`src/rtl/dmem_arbiter_if.sv`:
```
// rtl/dmem_arbiter_if.sv - requester, response and memory-port signal bundle for dmem_arbiter
interface dmem_arbiter_if;
  logic       req0_valid;
  logic       req0_we;
  logic [7:0] req0_addr;
  logic [7:0] req0_wdata;
  logic       req0_lock;
  logic       req0_ready;
  logic       req1_valid;
  logic       req1_we;
  logic [7:0] req1_addr;
  logic [7:0] req1_wdata;
  logic       req1_lock;
  logic       req1_ready;
  logic       rsp0_valid;
  logic [7:0] rsp0_rdata;
  logic       rsp1_valid;
  logic [7:0] rsp1_rdata;
  logic       lock_abort;
  logic [7:0] mem_addr;
  logic       mem_read;
  logic       mem_write;
  logic [7:0] mem_wdata;
  logic [7:0] mem_rdata;

  modport slave (
    input  req0_valid, req0_we, req0_addr, req0_wdata, req0_lock,
    input  req1_valid, req1_we, req1_addr, req1_wdata, req1_lock,
    output req0_ready, req1_ready,
    output rsp0_valid, rsp0_rdata, rsp1_valid, rsp1_rdata, lock_abort,
    output mem_addr, mem_read, mem_write, mem_wdata,
    input  mem_rdata
  );

  modport master (
    output req0_valid, req0_we, req0_addr, req0_wdata, req0_lock,
    output req1_valid, req1_we, req1_addr, req1_wdata, req1_lock,
    input  req0_ready, req1_ready,
    input  rsp0_valid, rsp0_rdata, rsp1_valid, rsp1_rdata, lock_abort,
    input  mem_addr, mem_read, mem_write, mem_wdata,
    output mem_rdata
  );
endinterface

```
`src/rtl/dmem_arbiter.sv`:
```
// rtl/dmem_arbiter.sv - round-robin two-requester data memory arbiter with lock and timeout
module dmem_arbiter #(
  parameter int LOCK_MAX = 8
) (
  input logic            clk,
  input logic            rst_n,
  dmem_arbiter_if.slave  bus
);
  localparam int CW = $clog2(LOCK_MAX + 1);
  localparam logic [CW-1:0] CNT_LAST = CW'(LOCK_MAX - 1);

  typedef enum logic [1:0] {UNLOCKED, LOCKED0, LOCKED1} state_t;

  state_t        state_q, state_d;
  logic          prio_q, prio_d;
  logic [CW-1:0] cnt_q, cnt_d;
  logic          abort_q, abort_d;
  logic          gnt0, gnt1;
  logic          own_gnt, own_lock;
  logic          rsp0_valid_q, rsp1_valid_q;
  logic [7:0]    rsp0_rdata_q, rsp1_rdata_q;

  // Grant: round-robin when unlocked, owner-only when locked
  always_comb begin
    gnt0 = 1'b0;
    gnt1 = 1'b0;
    case (state_q)
      UNLOCKED: begin
        gnt0 = bus.req0_valid && (!bus.req1_valid || !prio_q);
        gnt1 = bus.req1_valid && (!bus.req0_valid || prio_q);
      end
      LOCKED0: gnt0 = bus.req0_valid;
      LOCKED1: gnt1 = bus.req1_valid;
      default: ;
    endcase
  end

  assign bus.req0_ready = gnt0;
  assign bus.req1_ready = gnt1;

  // Memory port mux: granted requester drives the memory, all zero when idle
  always_comb begin
    bus.mem_addr  = 8'h00;
    bus.mem_read  = 1'b0;
    bus.mem_write = 1'b0;
    bus.mem_wdata = 8'h00;
    if (gnt0) begin
      bus.mem_addr  = bus.req0_addr;
      bus.mem_read  = !bus.req0_we;
      bus.mem_write = bus.req0_we;
      bus.mem_wdata = bus.req0_wdata;
    end else if (gnt1) begin
      bus.mem_addr  = bus.req1_addr;
      bus.mem_read  = !bus.req1_we;
      bus.mem_write = bus.req1_we;
      bus.mem_wdata = bus.req1_wdata;
    end
  end

  // Lock owner view: whether the current owner was granted and still wants the lock
  always_comb begin
    own_gnt  = 1'b0;
    own_lock = 1'b0;
    if (state_q == LOCKED0) begin
      own_gnt  = gnt0;
      own_lock = bus.req0_lock;
    end else if (state_q == LOCKED1) begin
      own_gnt  = gnt1;
      own_lock = bus.req1_lock;
    end
  end

  // Next state: lock acquire/release, idle timeout, round-robin pointer
  always_comb begin
    state_d = state_q;
    prio_d  = prio_q;
    cnt_d   = cnt_q;
    abort_d = 1'b0;
    if (gnt0 || gnt1) begin
      prio_d = gnt0;
    end
    if (state_q == UNLOCKED) begin
      cnt_d = '0;
      if (gnt0 && bus.req0_lock) begin
        state_d = LOCKED0;
      end else if (gnt1 && bus.req1_lock) begin
        state_d = LOCKED1;
      end
    end else if (own_gnt) begin
      // An owner beat always wins over a timeout in the same cycle
      cnt_d = '0;
      if (!own_lock) begin
        state_d = UNLOCKED;
      end
    end else if (cnt_q == CNT_LAST) begin
      state_d = UNLOCKED;
      cnt_d   = '0;
      abort_d = 1'b1;
    end else begin
      cnt_d = cnt_q + CW'(1);
    end
  end

  // Control state registers
  always_ff @(posedge clk or negedge rst_n) begin
    if (!rst_n) begin
      state_q <= UNLOCKED;
      prio_q  <= 1'b0;
      cnt_q   <= '0;
      abort_q <= 1'b0;
    end else begin
      state_q <= state_d;
      prio_q  <= prio_d;
      cnt_q   <= cnt_d;
      abort_q <= abort_d;
    end
  end

  // Read responses: capture memory data at acceptance, pulse valid next cycle
  always_ff @(posedge clk or negedge rst_n) begin
    if (!rst_n) begin
      rsp0_valid_q <= 1'b0;
      rsp1_valid_q <= 1'b0;
      rsp0_rdata_q <= 8'h00;
      rsp1_rdata_q <= 8'h00;
    end else begin
      rsp0_valid_q <= gnt0 && !bus.req0_we;
      rsp1_valid_q <= gnt1 && !bus.req1_we;
      if (gnt0 && !bus.req0_we) begin
        rsp0_rdata_q <= bus.mem_rdata;
      end
      if (gnt1 && !bus.req1_we) begin
        rsp1_rdata_q <= bus.mem_rdata;
      end
    end
  end

  assign bus.rsp0_valid = rsp0_valid_q;
  assign bus.rsp1_valid = rsp1_valid_q;
  assign bus.rsp0_rdata = rsp0_rdata_q;
  assign bus.rsp1_rdata = rsp1_rdata_q;
  assign bus.lock_abort = abort_q;
endmodule

```
`src/flat_wrapper.sv`:
```
// flat-port wrapper written by rule: the top's interface ports become plain ports
module dmem_arbiter_flat 
#(
  parameter int LOCK_MAX = 8
)
  (clk, rst_n, bus_req0_valid, bus_req0_we, bus_req0_addr, bus_req0_wdata, bus_req0_lock, bus_req1_valid, bus_req1_we, bus_req1_addr, bus_req1_wdata, bus_req1_lock, bus_req0_ready, bus_req1_ready, bus_rsp0_valid, bus_rsp0_rdata, bus_rsp1_valid, bus_rsp1_rdata, bus_lock_abort, bus_mem_addr, bus_mem_read, bus_mem_write, bus_mem_wdata, bus_mem_rdata);
  dmem_arbiter_if bus_i ();
  input logic clk;
  input logic rst_n;
  input wire logic [$bits(bus_i.req0_valid)-1:0] bus_req0_valid;
  input wire logic [$bits(bus_i.req0_we)-1:0] bus_req0_we;
  input wire logic [$bits(bus_i.req0_addr)-1:0] bus_req0_addr;
  input wire logic [$bits(bus_i.req0_wdata)-1:0] bus_req0_wdata;
  input wire logic [$bits(bus_i.req0_lock)-1:0] bus_req0_lock;
  input wire logic [$bits(bus_i.req1_valid)-1:0] bus_req1_valid;
  input wire logic [$bits(bus_i.req1_we)-1:0] bus_req1_we;
  input wire logic [$bits(bus_i.req1_addr)-1:0] bus_req1_addr;
  input wire logic [$bits(bus_i.req1_wdata)-1:0] bus_req1_wdata;
  input wire logic [$bits(bus_i.req1_lock)-1:0] bus_req1_lock;
  output wire logic [$bits(bus_i.req0_ready)-1:0] bus_req0_ready;
  output wire logic [$bits(bus_i.req1_ready)-1:0] bus_req1_ready;
  output wire logic [$bits(bus_i.rsp0_valid)-1:0] bus_rsp0_valid;
  output wire logic [$bits(bus_i.rsp0_rdata)-1:0] bus_rsp0_rdata;
  output wire logic [$bits(bus_i.rsp1_valid)-1:0] bus_rsp1_valid;
  output wire logic [$bits(bus_i.rsp1_rdata)-1:0] bus_rsp1_rdata;
  output wire logic [$bits(bus_i.lock_abort)-1:0] bus_lock_abort;
  output wire logic [$bits(bus_i.mem_addr)-1:0] bus_mem_addr;
  output wire logic [$bits(bus_i.mem_read)-1:0] bus_mem_read;
  output wire logic [$bits(bus_i.mem_write)-1:0] bus_mem_write;
  output wire logic [$bits(bus_i.mem_wdata)-1:0] bus_mem_wdata;
  input wire logic [$bits(bus_i.mem_rdata)-1:0] bus_mem_rdata;
  assign bus_i.req0_valid = bus_req0_valid;
  assign bus_i.req0_we = bus_req0_we;
  assign bus_i.req0_addr = bus_req0_addr;
  assign bus_i.req0_wdata = bus_req0_wdata;
  assign bus_i.req0_lock = bus_req0_lock;
  assign bus_i.req1_valid = bus_req1_valid;
  assign bus_i.req1_we = bus_req1_we;
  assign bus_i.req1_addr = bus_req1_addr;
  assign bus_i.req1_wdata = bus_req1_wdata;
  assign bus_i.req1_lock = bus_req1_lock;
  assign bus_req0_ready = bus_i.req0_ready;
  assign bus_req1_ready = bus_i.req1_ready;
  assign bus_rsp0_valid = bus_i.rsp0_valid;
  assign bus_rsp0_rdata = bus_i.rsp0_rdata;
  assign bus_rsp1_valid = bus_i.rsp1_valid;
  assign bus_rsp1_rdata = bus_i.rsp1_rdata;
  assign bus_lock_abort = bus_i.lock_abort;
  assign bus_mem_addr = bus_i.mem_addr;
  assign bus_mem_read = bus_i.mem_read;
  assign bus_mem_write = bus_i.mem_write;
  assign bus_mem_wdata = bus_i.mem_wdata;
  assign bus_i.mem_rdata = bus_mem_rdata;
  dmem_arbiter #(.LOCK_MAX(LOCK_MAX)) u_core (.clk(clk), .rst_n(rst_n), .bus(bus_i));
endmodule
```
`config.mk`:
```
export PLATFORM = ihp-sg13g2
export DESIGN_NAME = dmem_arbiter_flat
export DESIGN_NICKNAME = d
export VERILOG_FILES = /design/src/rtl/dmem_arbiter_if.sv /design/src/rtl/dmem_arbiter.sv /design/src/flat_wrapper.sv
export SDC_FILE = /design/constraint.sdc
export NUM_CORES = 1
export LEC_CHECK = 0
export BUFFER_PORTS_ARGS = -buffer_cell sg13g2_buf_2
export CAP_MARGIN = 5
export CORE_MARGIN = 35
export CORE_UTILIZATION = 41
export CTS_CLUSTER_DIAMETER = 120
export DETAILED_ROUTE_END_ITERATION = 10
export PLACE_DENSITY_LB_ADDON = 0.08
export SKIP_LAST_GASP = 1
export SLEW_MARGIN = 10
export SYNTH_ARGS = -nofsm -noshare
export SYNTH_HDL_FRONTEND = slang
export SYNTH_SLANG_ARGS = --single-unit
```
`constraint.sdc`:
```
create_clock -name clk -period 1.1 [get_ports clk]
set_clock_uncertainty 0.05 [all_clocks]
set_input_delay 0.22 -clock clk [delete_from_list [all_inputs] [get_ports clk]]
set_output_delay 0.22 -clock clk [all_outputs]
set_load 0.02 [all_outputs]
```
# After elaboration in Yosys (flattened, before gate mapping)
# Cells that the tools add are included.
# Widths: inputs -> output; s select.
# totals
reg_bits	26
# classes
addsub	1
eq_ne	5
muxes	26
reduce_logical	17
# ops
op	n
$mux 8	4
$mux 2	6
$mux 4	3
$mux 1	11
$logic_and 1x1->1	6
$ne 3x3->1 const B	2
$logic_not 1->1	5
$add 4x1->4 const B	1
$eq 4x3->1 const B	1
$pmux 1 s2	2
$logic_or 1x1->1	3
$reduce_and 3->1	1
$reduce_bool 3->1	1
$eq 2x1->1 const B	1
$eq 2x2->1 const B	1
$logic_not 2->1	1

# Longest topological paths before layout
# Gate-level depths: netlist (run 1).
# logic_depth
ltp_word	8
depth_mapped	5

# Worst setup path before layout (run 1)
# No wires, ideal clock.
# synth_timing
path_kind	input to output
start	in bus_req0_valid
end	out bus_mem_addr[2]
arrival_time_ns	0.822
required_time_ns	0.830
setup_slack_ns	0.008
stages	5
path_buffers	2
path_cell_list	nor2b_1 o21ai_1 buf_2 buf_8 o21ai_1
# synth_via
elab_chain_len	6
word_cells_on_any_way	8
# synth_rtl
item	line_no	text
from (decl)	flat_wrapper.sv:10	input wire logic [$bits(bus_i.req0_valid)-1:0] bus_req0_valid;
$logic_not 1->1	dmem_arbiter.sv:30	gnt1 = bus.req1_valid && (!bus.req0_valid || prio_q);
$logic_or 1x1->1	dmem_arbiter.sv:30	
$logic_and 1x1->1	dmem_arbiter.sv:30	
$pmux 1 s2	dmem_arbiter.sv:27	case (state_q)
$mux 8	dmem_arbiter.sv:52	end else if (gnt1) begin
$mux 8 (*)	dmem_arbiter.sv:47	if (gnt0) begin
to (decl)	flat_wrapper.sv:27	output wire logic [$bits(bus_i.mem_addr)-1:0] bus_mem_addr;
# Mark *: on every way between the ends. The rest lies on a longest branch, timed or not.

# Final worst setup path (run 1)
# layout_timing
start	reg u_core.state_q[0]
end	out bus_mem_wdata[2]
# layout_via
elab_chain_len	4
word_cells_on_any_way	7
# layout_rtl
item	line_no	text
from (decl)	dmem_arbiter.sv:14	state_t state_q, state_d;
from (signal assigned)	dmem_arbiter.sv:112	state_q <= state_d;
$eq 2x2->1 or $logic_not 2->1 (tied branches)	dmem_arbiter.sv:27	
$pmux 1 s2	dmem_arbiter.sv:27	
$mux 8	dmem_arbiter.sv:52	
$mux 8 (*)	dmem_arbiter.sv:47	
to (decl)	flat_wrapper.sv:30	output wire logic [$bits(bus_i.mem_wdata)-1:0] bus_mem_wdata;
# Marks and branches as above.

==> results of run 1 <==
==> per-layer routing <==
metal / share of wire (%) / vias up / global-route usage, %
Metal1: - / 715 / -
Metal4: 0.19 / 0 / 0
Metal5: 0 / - / 0
Metal3: 36 / 8 / 6.52
Metal2: 64 / 597 / 13.2
==> cell type report <==
type	instances	area (um2)
sequential	26	1270
multi-input combinational	84	933
fill	273	1730
clock inverter	2	10.9
timing repair buffer	124	1300
clock buffer	5	72.6
inverter	22	122
==> cell usage in the layout (no fill, tap or decap), drive strengths merged <==
cell / count
buf: 129
o21ai: 23
inv: 24
nor2: 8
xnor2: 1
nor2b: 2
xor2: 1
or3: 1
and2: 2
a22oi: 1
mux2: 16
a21oi: 1
dfrbpq: 26
nand2: 22
nand3: 2
nand4: 1
nand2b: 2
a21o: 1
==> per-stage QoR <==
stage	setup WS (ps)	power (mW)	std cells	util [%]
after floorplan	8.02	2.80	137	-
after global placement	-76.6	3.53	245	61.0
after detailed placement	-148	3.57	245	61.0
after CTS	-210	4.07	261	65.0
after global routing	-254	4.38	263	68.2
final	-192	4.17	263	68.2
==> sequential cells by signal, summed over array words and instances, names as in the netlist <==
name                   cells
u_core.prio_q              1
u_core.bus.lock_abort      1
u_core.state_q             2
u_core.bus.rsp0_rdata      8
u_core.bus.rsp1_valid      1
u_core.cnt_q               4
u_core.bus.rsp0_valid      1
u_core.bus.rsp1_rdata      8
==> worst paths after layout <==
kind	startpoint	to	depth (start not counted)
max in group asynchronous	rst_n	u_core.bus.rsp1_rdata[0]	2
min	bus_req1_lock	u_core.state_q[1]	3
max reg2reg	u_core.state_q[0]	u_core.bus.rsp1_rdata[0]	8
min in group asynchronous	rst_n	u_core.bus.lock_abort	1
min reg2reg	u_core.cnt_q[3]	u_core.cnt_q[3]	2
max	u_core.state_q[0]	bus_mem_wdata[2]	6
==> what timing repair did <==
item | 4_1_cts | 5_1_grt
setup endpoints to repair | 20 | 37
resized for setup | 8 | 27
pin swaps | 9 | 13
setup buffers | 9 | 4
hold buffers | 0 | 0
==> critical path, delay by kind of cell, from the launching register on <==
| family | cells | cell delay, ps |
|---|---|---|
| AND/OR/NAND/NOR | 1 | 130 |
| buffers and inverters | 3 | 300 |
| AO/OA/AOI/OAI | 2 | 200 |
| flip-flops | 1 | 190 |
==> cell families (layout without fill, tap and decap cells) <==
family                    after synthesis  after routing  share of synthesized area (%)
muxes                                  16             16                           12.3
DFF                                    26             26                           53.9
and+or+nand+nor                        40             40                           13.5
AOI/OAI and AO/OA                      26             26                           10.4
buffers and inverters                  27            153                           8.67
xor gates and xnor gates                2              2                           1.23
==> power by group <==
| group | internal [mW] | switching [mW] |
|---|---|---|
| Combinational | 0.930 | 0.928 |
| Sequential | 1.81 | 0.135 |
| Clock | 0.173 | 0.198 |
==> run metrics, run 1 <==
Synth top area share 53.9%; DRT Metal2 WL 4990 um; Rel. slew slack 90.8%; Core Area 0.00545 mm2; setup tns final -4390 ps; Slowest cell on crit path dfrbpq_1; CP required slightly above 800 ps; Seq cells post-synth 26; Worst Path Arrival approximately 1000 ps; post-synth top area cell dfrbpq_1; Crit. End Element primary output; Final Instance Area between 0.003 and 0.004 mm2; DP Area 0.00332 mm2; DIE AREA 0.0213 mm2; sequential-to-total area share from yosys stat between 50% and 60%; Area Growth Syn to Fin 57.2%; Max Freq 774 MHz; Final setup viols 36; Routed WL per cell ~30 um; CTS Root Cell buf_4; top post-synthesis cells by area dfrbpq_1 (54%), mux2_1 (12%), o21ai_1 (8.8%); final worst setup slack -192 ps; Detailed Route WL roughly 7800 um; first-pass GRT wire length between 10000 and 15000 um; worst-path cell chain nand2b_2 -> o21ai_1 -> buf_8 -> buf_16 -> o21ai_1 -> buf_2; Pleak ~140 nW; RSZ-0062 raised after global routing true; violated checks setup timing; crit path time final 1290 ps; most used flip-flop cell after synthesis dfrbpq_1; clock slew at reported path FFs 50 ps; routed wl Metal3 ~2800 um; antenna cells 0; Hold Slack roughly 160 ps; antenna violations before repair 0; fraction of layout cells with a size suffix above 1 47.5%; CTS tree built; max-slew violations 0; WS Path Type reg -> out; clock latency on the worst-skew pair 200 ps; highest ir drop seen on vdd 5900 uV; die height 146 um; mean post-synth cell area 17.3 um2; clock buffer depth 2; Port Buffers 86; final period utilization 117%; residual DRC count 0; Initial Util 43.4%; Max Cap Violations 0; gpl congestion between 0.5 and 0.6; # rows 19; largest net degree at the start of global routing 9; routed via count 1320; Final Hold Fails 0; CP most frequent cell o21ai_1; GRT Residual Overflow 0; Die X 146 um; max-fanout violation count 0; vias per cell 5.02; clock sinks 26; largest stage delay on the critical path ~190 ps; wire length on Metal4 15 um; status finished with violations; pwr dens 1120 mW/mm2; antenna-violating nets left 0; post-synthesis cell type count 21; CP Max Fanout 7; type of origin of the critical path register; DR iter-0 viols 94; HP Class in -> reg; Max H-tree Level 2; Worst Max-Slew Pin Slew 231 ps; cell with the most instances after synthesis dfrbpq_1; synthesized area 0.00236 mm2; 1st-pass router iterations 4; vias in the first global route 1347; Post-Syn Instances 137; IO Pins 87; post-DP HPWL 6500 um; layout net count just over 300; top cells by count, synth dfrbpq_1 (26), o21ai_1 (23), inv_1 (22), nand2_1 (22), mux2_1 (16); Syn Nets 185; reg2reg setup slack -80 ps; Synth warnings 1; tap cell count 0; CTS Buf Count 5; Tot GR Track Use 4.75%
Note: power is estimated with default switching activity, not from simulation.
==> inputs of run 2 (changes only) <==
--- a/config.mk
+++ b/config.mk
@@ -11,7 +11,7 @@
 export CORE_UTILIZATION = 41
 export CTS_CLUSTER_DIAMETER = 120
 export DETAILED_ROUTE_END_ITERATION = 10
-export PLACE_DENSITY_LB_ADDON = 0.08
+export PLACE_DENSITY = 0.75
 export SKIP_LAST_GASP = 1
 export SLEW_MARGIN = 10
 export SYNTH_ARGS = -nofsm -noshare
==> run metrics, run 2 (same netlist as run 1, synthesis figures left out) <==
Initial Util 43.4% (unchanged); # rows 19 (unchanged); antenna violations before repair 0 (unchanged); Final setup viols 27 (was 36); largest stage delay on the critical path 180 ps (was 190 ps); DR iter-0 viols 58 (was 94); routed via count 1264 (was 1320); most frequent cells in the layout buf_2 (93), dfrbpq_1 (25), inv_1 (24) (was buf_2 (90), dfrbpq_1 (26), inv_1 (23), o21ai_1 (23), buf_1 (20)); fraction of layout cells with a size suffix above 1 43.1% (was 47.5%); Port Buffers 86 (unchanged); Worst Path Arrival 1020 ps (about the same); first-pass GRT wire length 9990 um (was 10800 um); clock sinks 26 (unchanged); worst-path cell chain nand2b_2 -> o21ai_1 -> buf_4 -> o21ai_1 -> buf_2 (was nand2b_2 -> o21ai_1 -> buf_8 -> buf_16 -> o21ai_1 -> buf_2); residual DRC count 0 (unchanged); clock latency on the worst-skew pair 190 ps (was 200 ps); Tot Pwr 3.93 mW (was 4.17 mW); Max Freq 776 MHz (was 774 MHz); post-DP HPWL 6540 um (was 6500 um); IO Pins 87 (unchanged); status finished with violations (unchanged); vias per cell 4.96 (was 5.02); Rel. slew slack 91.4% (was 90.8%); Die X 146 um (unchanged); Detailed Route WL 7350 um (was 7810 um); Final Hold Fails 0 (unchanged); gpl congestion 0.600 (was 0.537); antenna cells 0 (unchanged); Routed WL per cell 28.8 um (was 29.7 um); placed instance count 243 (was 245); layout net count 303 (was 311); Core Area 0.00545 mm2 (unchanged); CTS Root Cell buf_4 (unchanged); Max H-tree Level 2 (unchanged); footprint of the multi-input gates 893 um2 (was 933 um2); non-filler instance count after layout 255 (was 263); Sequential cell area 0.00128 mm2 (was 0.00127 mm2); HP Class in -> reg (unchanged); CTS tree built (unchanged); Slowest cell on crit path dfrbpq_1 (unchanged); vias in the first global route 1289 (was 1347); CP Max Fanout 8 (was 7); max-fanout violation count 0 (unchanged); Area Growth Syn to Fin 47.1% (was 57.2%); 1st-pass router iterations 4 (unchanged); Layout fillers 299 (was 273); DIE AREA 0.0213 mm2 (unchanged); final period utilization 117% (about the same); CP most frequent cell o21ai_1 (unchanged); tap cell count 0 (unchanged); Hold Slack 165 ps (was 160 ps); highest ir drop seen on vdd 10100 uV (was 5900 uV); largest net degree at the start of global routing 9 (unchanged); max-slew violations 0 (unchanged); CTS Buf Count 5 (unchanged); violated checks setup timing (unchanged); type of origin of the critical path register (unchanged); pwr dens 1130 mW/mm2 (was 1120 mW/mm2); antenna-violating nets left 0 (unchanged); Pleak 145 nW (was 139 nW); clock slew at reported path FFs 40 ps (was 50 ps); crit path time final 1290 ps (about the same); Max Cap Violations 0 (unchanged); final worst setup slack -188 ps (was -192 ps); WS Path Type reg -> out (unchanged); Worst Max-Slew Pin Slew 216 ps (was 231 ps); Tot GR Track Use 4.43% (was 4.75%); Crit. End Element primary output (unchanged); GRT Residual Overflow 0 (unchanged); RSZ-0062 raised after global routing true (unchanged); die height 146 um (unchanged); clock buffer depth 2 (unchanged); CP required 830 ps (about the same); commonest non-fill, non-tap cell in the layout buf_2 (unchanged)
-- run 2: changes by cell type in the layout (fill, tap and decap cells not counted), sizes merged --
cell | previous run | this run
buf | 129 | 121
-- run 2: worst max-delay path: cells and delay by family (launching register included) --
| kind | cells | cell delay [ps] |
|---|---|---|
| compound gates | 2 | 230 |
| simple gates | 1 | 130 |
| flops | 1 | 180 |
| buf+inv | 2 | 280 |
-- run 2: cell type report --
cell class | count | share of cell area [%]
clock inverters | 2 | 0.313
flip-flops and latches | 26 | 36.7
clock buffers | 5 | 2.09
inverters | 22 | 3.44
repair buffers | 116 | 31.8
multi-input cells | 84 | 25.7
-- run 2: per-layer routing --
metal,vias to the layer above,track usage (%),wire (um)
Metal4,0,0,19
Metal5,-,0,0
Metal1,695,-,-
Metal3,10,6.99,3100
Metal2,559,11.2,4230
-- run 2: report_power, final --
part           internal (mW)  total, mW  switching, mW
combinational          0.759       1.63          0.870
sequential              1.81       1.94          0.136
clock                  0.173      0.360          0.187
total                   2.74       3.93           1.19
-- run 2: stage by stage --
step | instance area [um2] | util (%) | setup WS, ps | TNS [ps]
after floorplan | 2360 | - | 8.02 | 0
final | 3480 | 63.9 | -188 | -3490
after global placement | 3270 | 60.1 | -65.8 | -1070
after CTS | 3400 | 62.5 | -193 | -3550
after detailed placement | 3270 | 60.1 | -83.7 | -1370
after global routing | 3480 | 63.9 | -276 | -5650
-- run 2: worst paths after layout --
path	start	endpoint	slack, ps	depth (start not counted)
worst max-delay path	u_core.state_q[0]	bus_mem_write	-190	5
worst min-delay path	bus_req1_lock	u_core.state_q[1]	160	3
worst max register to register	u_core.state_q[0]	u_core.bus.rsp1_rdata[1]	-50	7
worst min register to register	u_core.cnt_q[3]	u_core.cnt_q[3]	220	2
max in group asynchronous	rst_n	u_core.cnt_q[2]	510	2
min in group asynchronous	rst_n	u_core.bus.rsp1_rdata[2]	200	1
-- run 2: repair_timing --
| item | in CTS | in global routing |
|---|---|---|
| pin swaps | 2 | 2 |
| resized for setup | 4 | 10 |
| setup buffers | 4 | 3 |
| hold buffers | 0 | 0 |
| endpoints found under the setup margin | 20 | 35 |
==> inputs of run 3 (changes only) <==
--- a/config.mk
+++ b/config.mk
@@ -7,10 +7,11 @@
 export LEC_CHECK = 0
 export BUFFER_PORTS_ARGS = -buffer_cell sg13g2_buf_2
 export CAP_MARGIN = 5
-export CORE_MARGIN = 35
+export CORE_ASPECT_RATIO = 0.8
 export CORE_UTILIZATION = 41
 export CTS_CLUSTER_DIAMETER = 120
 export DETAILED_ROUTE_END_ITERATION = 10
+export MAX_ROUTING_LAYER = Metal4
 export PLACE_DENSITY = 0.75
 export SKIP_LAST_GASP = 1
 export SLEW_MARGIN = 10
==> run metrics, run 3 (same netlist as run 1, synthesis figures left out) <==
status finished with violations (unchanged); violated checks setup timing (unchanged); max-slew violations 0 (unchanged); Gate power share 43.6% (was 41.4%); hold_buf cts 0 (unchanged); CTS Buf Count 5 (unchanged); pwr dens 1100 mW/mm2 (was 1130 mW/mm2); clock buffer depth 2 (unchanged); most frequent cells in the layout buf_2 (90), dfrbpq_1 (26), inv_1 (23), o21ai_1 (23), buf_1 (20) (was buf_2 (93), dfrbpq_1 (25), inv_1 (24)); largest net degree at the start of global routing 9 (unchanged); footprint of the multi-input gates 951 um2 (was 893 um2); hold path cells 3 (unchanged); GRT Residual Overflow 0 (unchanged); Core Area 0.00543 mm2 (was 0.00545 mm2); die height 103 um (was 146 um); vias in the first global route 1432 (was 1289); placed instance count 245 (was 243); Sw Pwr 1.21 mW (was 1.19 mW); P_int 2.87 mW (was 2.74 mW); # rows 17 (was 19); Final Instance Area 0.00372 mm2 (was 0.00348 mm2); Worst Max-Slew Pin Slew 222 ps (was 216 ps); antenna violations before repair 0 (unchanged); Routed WL per cell 23.5 um (was 28.8 um); CTS Root Cell buf_4 (unchanged); sw frac 29.7% (was 30.3%); Max H-tree Level 2 (unchanged); Tot GR Track Use 9.21% (was 4.43%); antenna-violating nets left 0 (unchanged); IO Pins 87 (unchanged); routed via count 1315 (was 1264); HP Class in -> reg (unchanged); clock share of power 8.8% (was 9.2%); fraction of layout cells with a size suffix above 1 49.4% (was 43.1%); reg2reg setup slack -120 ps (was -50 ps); layout net count 311 (was 303); final worst setup slack -170 ps (was -188 ps); DR iter-0 viols 59 (was 58); DIE AREA 0.0123 mm2 (was 0.0213 mm2); Hold Path Origin bus_req1_lock (unchanged); final period utilization 115% (was 117%); CP Max Fanout 3 (was 8); DP Area 0.00331 mm2 (was 0.00327 mm2); Max Freq 787 MHz (was 776 MHz); 1st-pass router iterations 4 (unchanged); clock slew at reported path FFs 40 ps (about the same); Seq pwr share 47.6% (was 49.4%); gpl congestion 0.613 (was 0.600); Worst Path Arrival 1000 ps (was 1020 ps); Port Buffers 86 (unchanged); residual DRC count 0 (unchanged); commonest non-fill, non-tap cell in the layout buf_2 (unchanged); CTS tree built (unchanged); R2R Path Start u_core.state_q[0] (unchanged); vias per cell 5.00 (was 4.96); Die X 120 um (was 146 um); RSZ-0062 raised after global routing true (unchanged); Worst Reg-to-Reg Cells 8 (was 7); antenna cells 0 (unchanged); Detailed Route WL 6190 um (was 7350 um); clock latency on the worst-skew pair 190 ps (about the same); clock sinks 26 (unchanged); max-fanout violation count 0 (unchanged); post-DP HPWL 5140 um (was 6540 um); Pleak 138 nW (was 145 nW); tap cell count 0 (unchanged); Sequential cell area 0.00127 mm2 (was 0.00128 mm2); Final Hold Fails 0 (unchanged); Area Growth Syn to Fin 57.2% (was 47.1%); non-filler instance count after layout 263 (was 255); WS Path Type reg -> out (unchanged); worst setup path startpoint u_core.state_q[0] (unchanged); CP required 830 ps (about the same); Initial Util 43.5% (was 43.4%); type of origin of the critical path register (unchanged); highest ir drop seen on vdd 8800 uV (was 10100 uV); Layout fillers 264 (was 299); Crit. End Element primary output (unchanged); Max Cap Violations 0 (unchanged); first-pass GRT wire length 9180 um (was 9990 um); crit path time final 1270 ps (was 1290 ps); Final setup viols 35 (was 27); Rel. slew slack 91.2% (was 91.4%)
run 3: cell count changes in the layout (fill, tap and decap cells not counted), moves of 3 or more:
cell and change:
buf_1 +4, buf_2 -3, buf_8 +8, nand2_1 -16
nand2_2 +16
run 3: worst paths after layout:
kind	end
worst max-delay path	bus_mem_read
worst min-delay path	u_core.state_q[1]
worst max register to register	u_core.bus.rsp0_rdata[4]
worst min register to register	u_core.cnt_q[3]
max in group asynchronous	u_core.bus.rsp1_rdata[2]
min in group asynchronous	u_core.bus.rsp0_rdata[3]
run 3: power groups by stage:
stage,Sequential [mW],Clock (mW),Combinational (mW)
finish,1.94,0.360,1.78
floorplan,2.12,0,0.688
detailed placement,1.96,0,1.55
global placement,1.94,0,1.53
CTS,1.94,0.372,1.67
global route,1.97,0.404,1.92
run 3: metrics by stage:
stage | hold slack [ps] | power, mW | util [%] | setup TNS, ps | setup slack, ps
after floorplan | 200 | 2.80 | - | 0 | 8.02
after global placement | 209 | 3.47 | 61.0 | -1340 | -65.1
after detailed placement | 217 | 3.50 | 61.0 | -1520 | -76.5
after CTS | 154 | 3.98 | 65.3 | -4290 | -174
after global routing | 160 | 4.30 | 68.4 | -6500 | -234
final | 153 | 4.08 | 68.4 | -3860 | -170
run 3: repair_timing:
| action | 4_1_cts | 5_1_grt |
|---|---|---|
| pin swaps | 15 | 8 |
| setup buffers | 9 | 6 |
| setup endpoints to repair | 20 | 38 |
| gates resized for setup | 18 | 24 |
run 3: area by class of cell:
class	count	share of cell area (%)
Clock buffer	5	1.95
Clock inverter	2	0.293
Inverter	22	3.37
Multi-Input combinational cell	84	25.6
Sequential cell	26	34.3
Timing Repair Buffer	124	34.5
run 3: worst max-delay path, stage by stage, from the launching register on:
cell	delay [ps]
dfrbpq_1	180
nand2b_2	120
buf_1	80
buf_2	80
o21ai_1	160
nand2_2	80
buf_2	110
run 3: per-layer routing:
layer   GRT usage (%)  up-vias  wire length (um)
Metal1              -      714                 -
Metal2           16.1      580              3320
Metal3           11.1       21              2810
Metal4              0        0                50
Metal5              -        -                 0
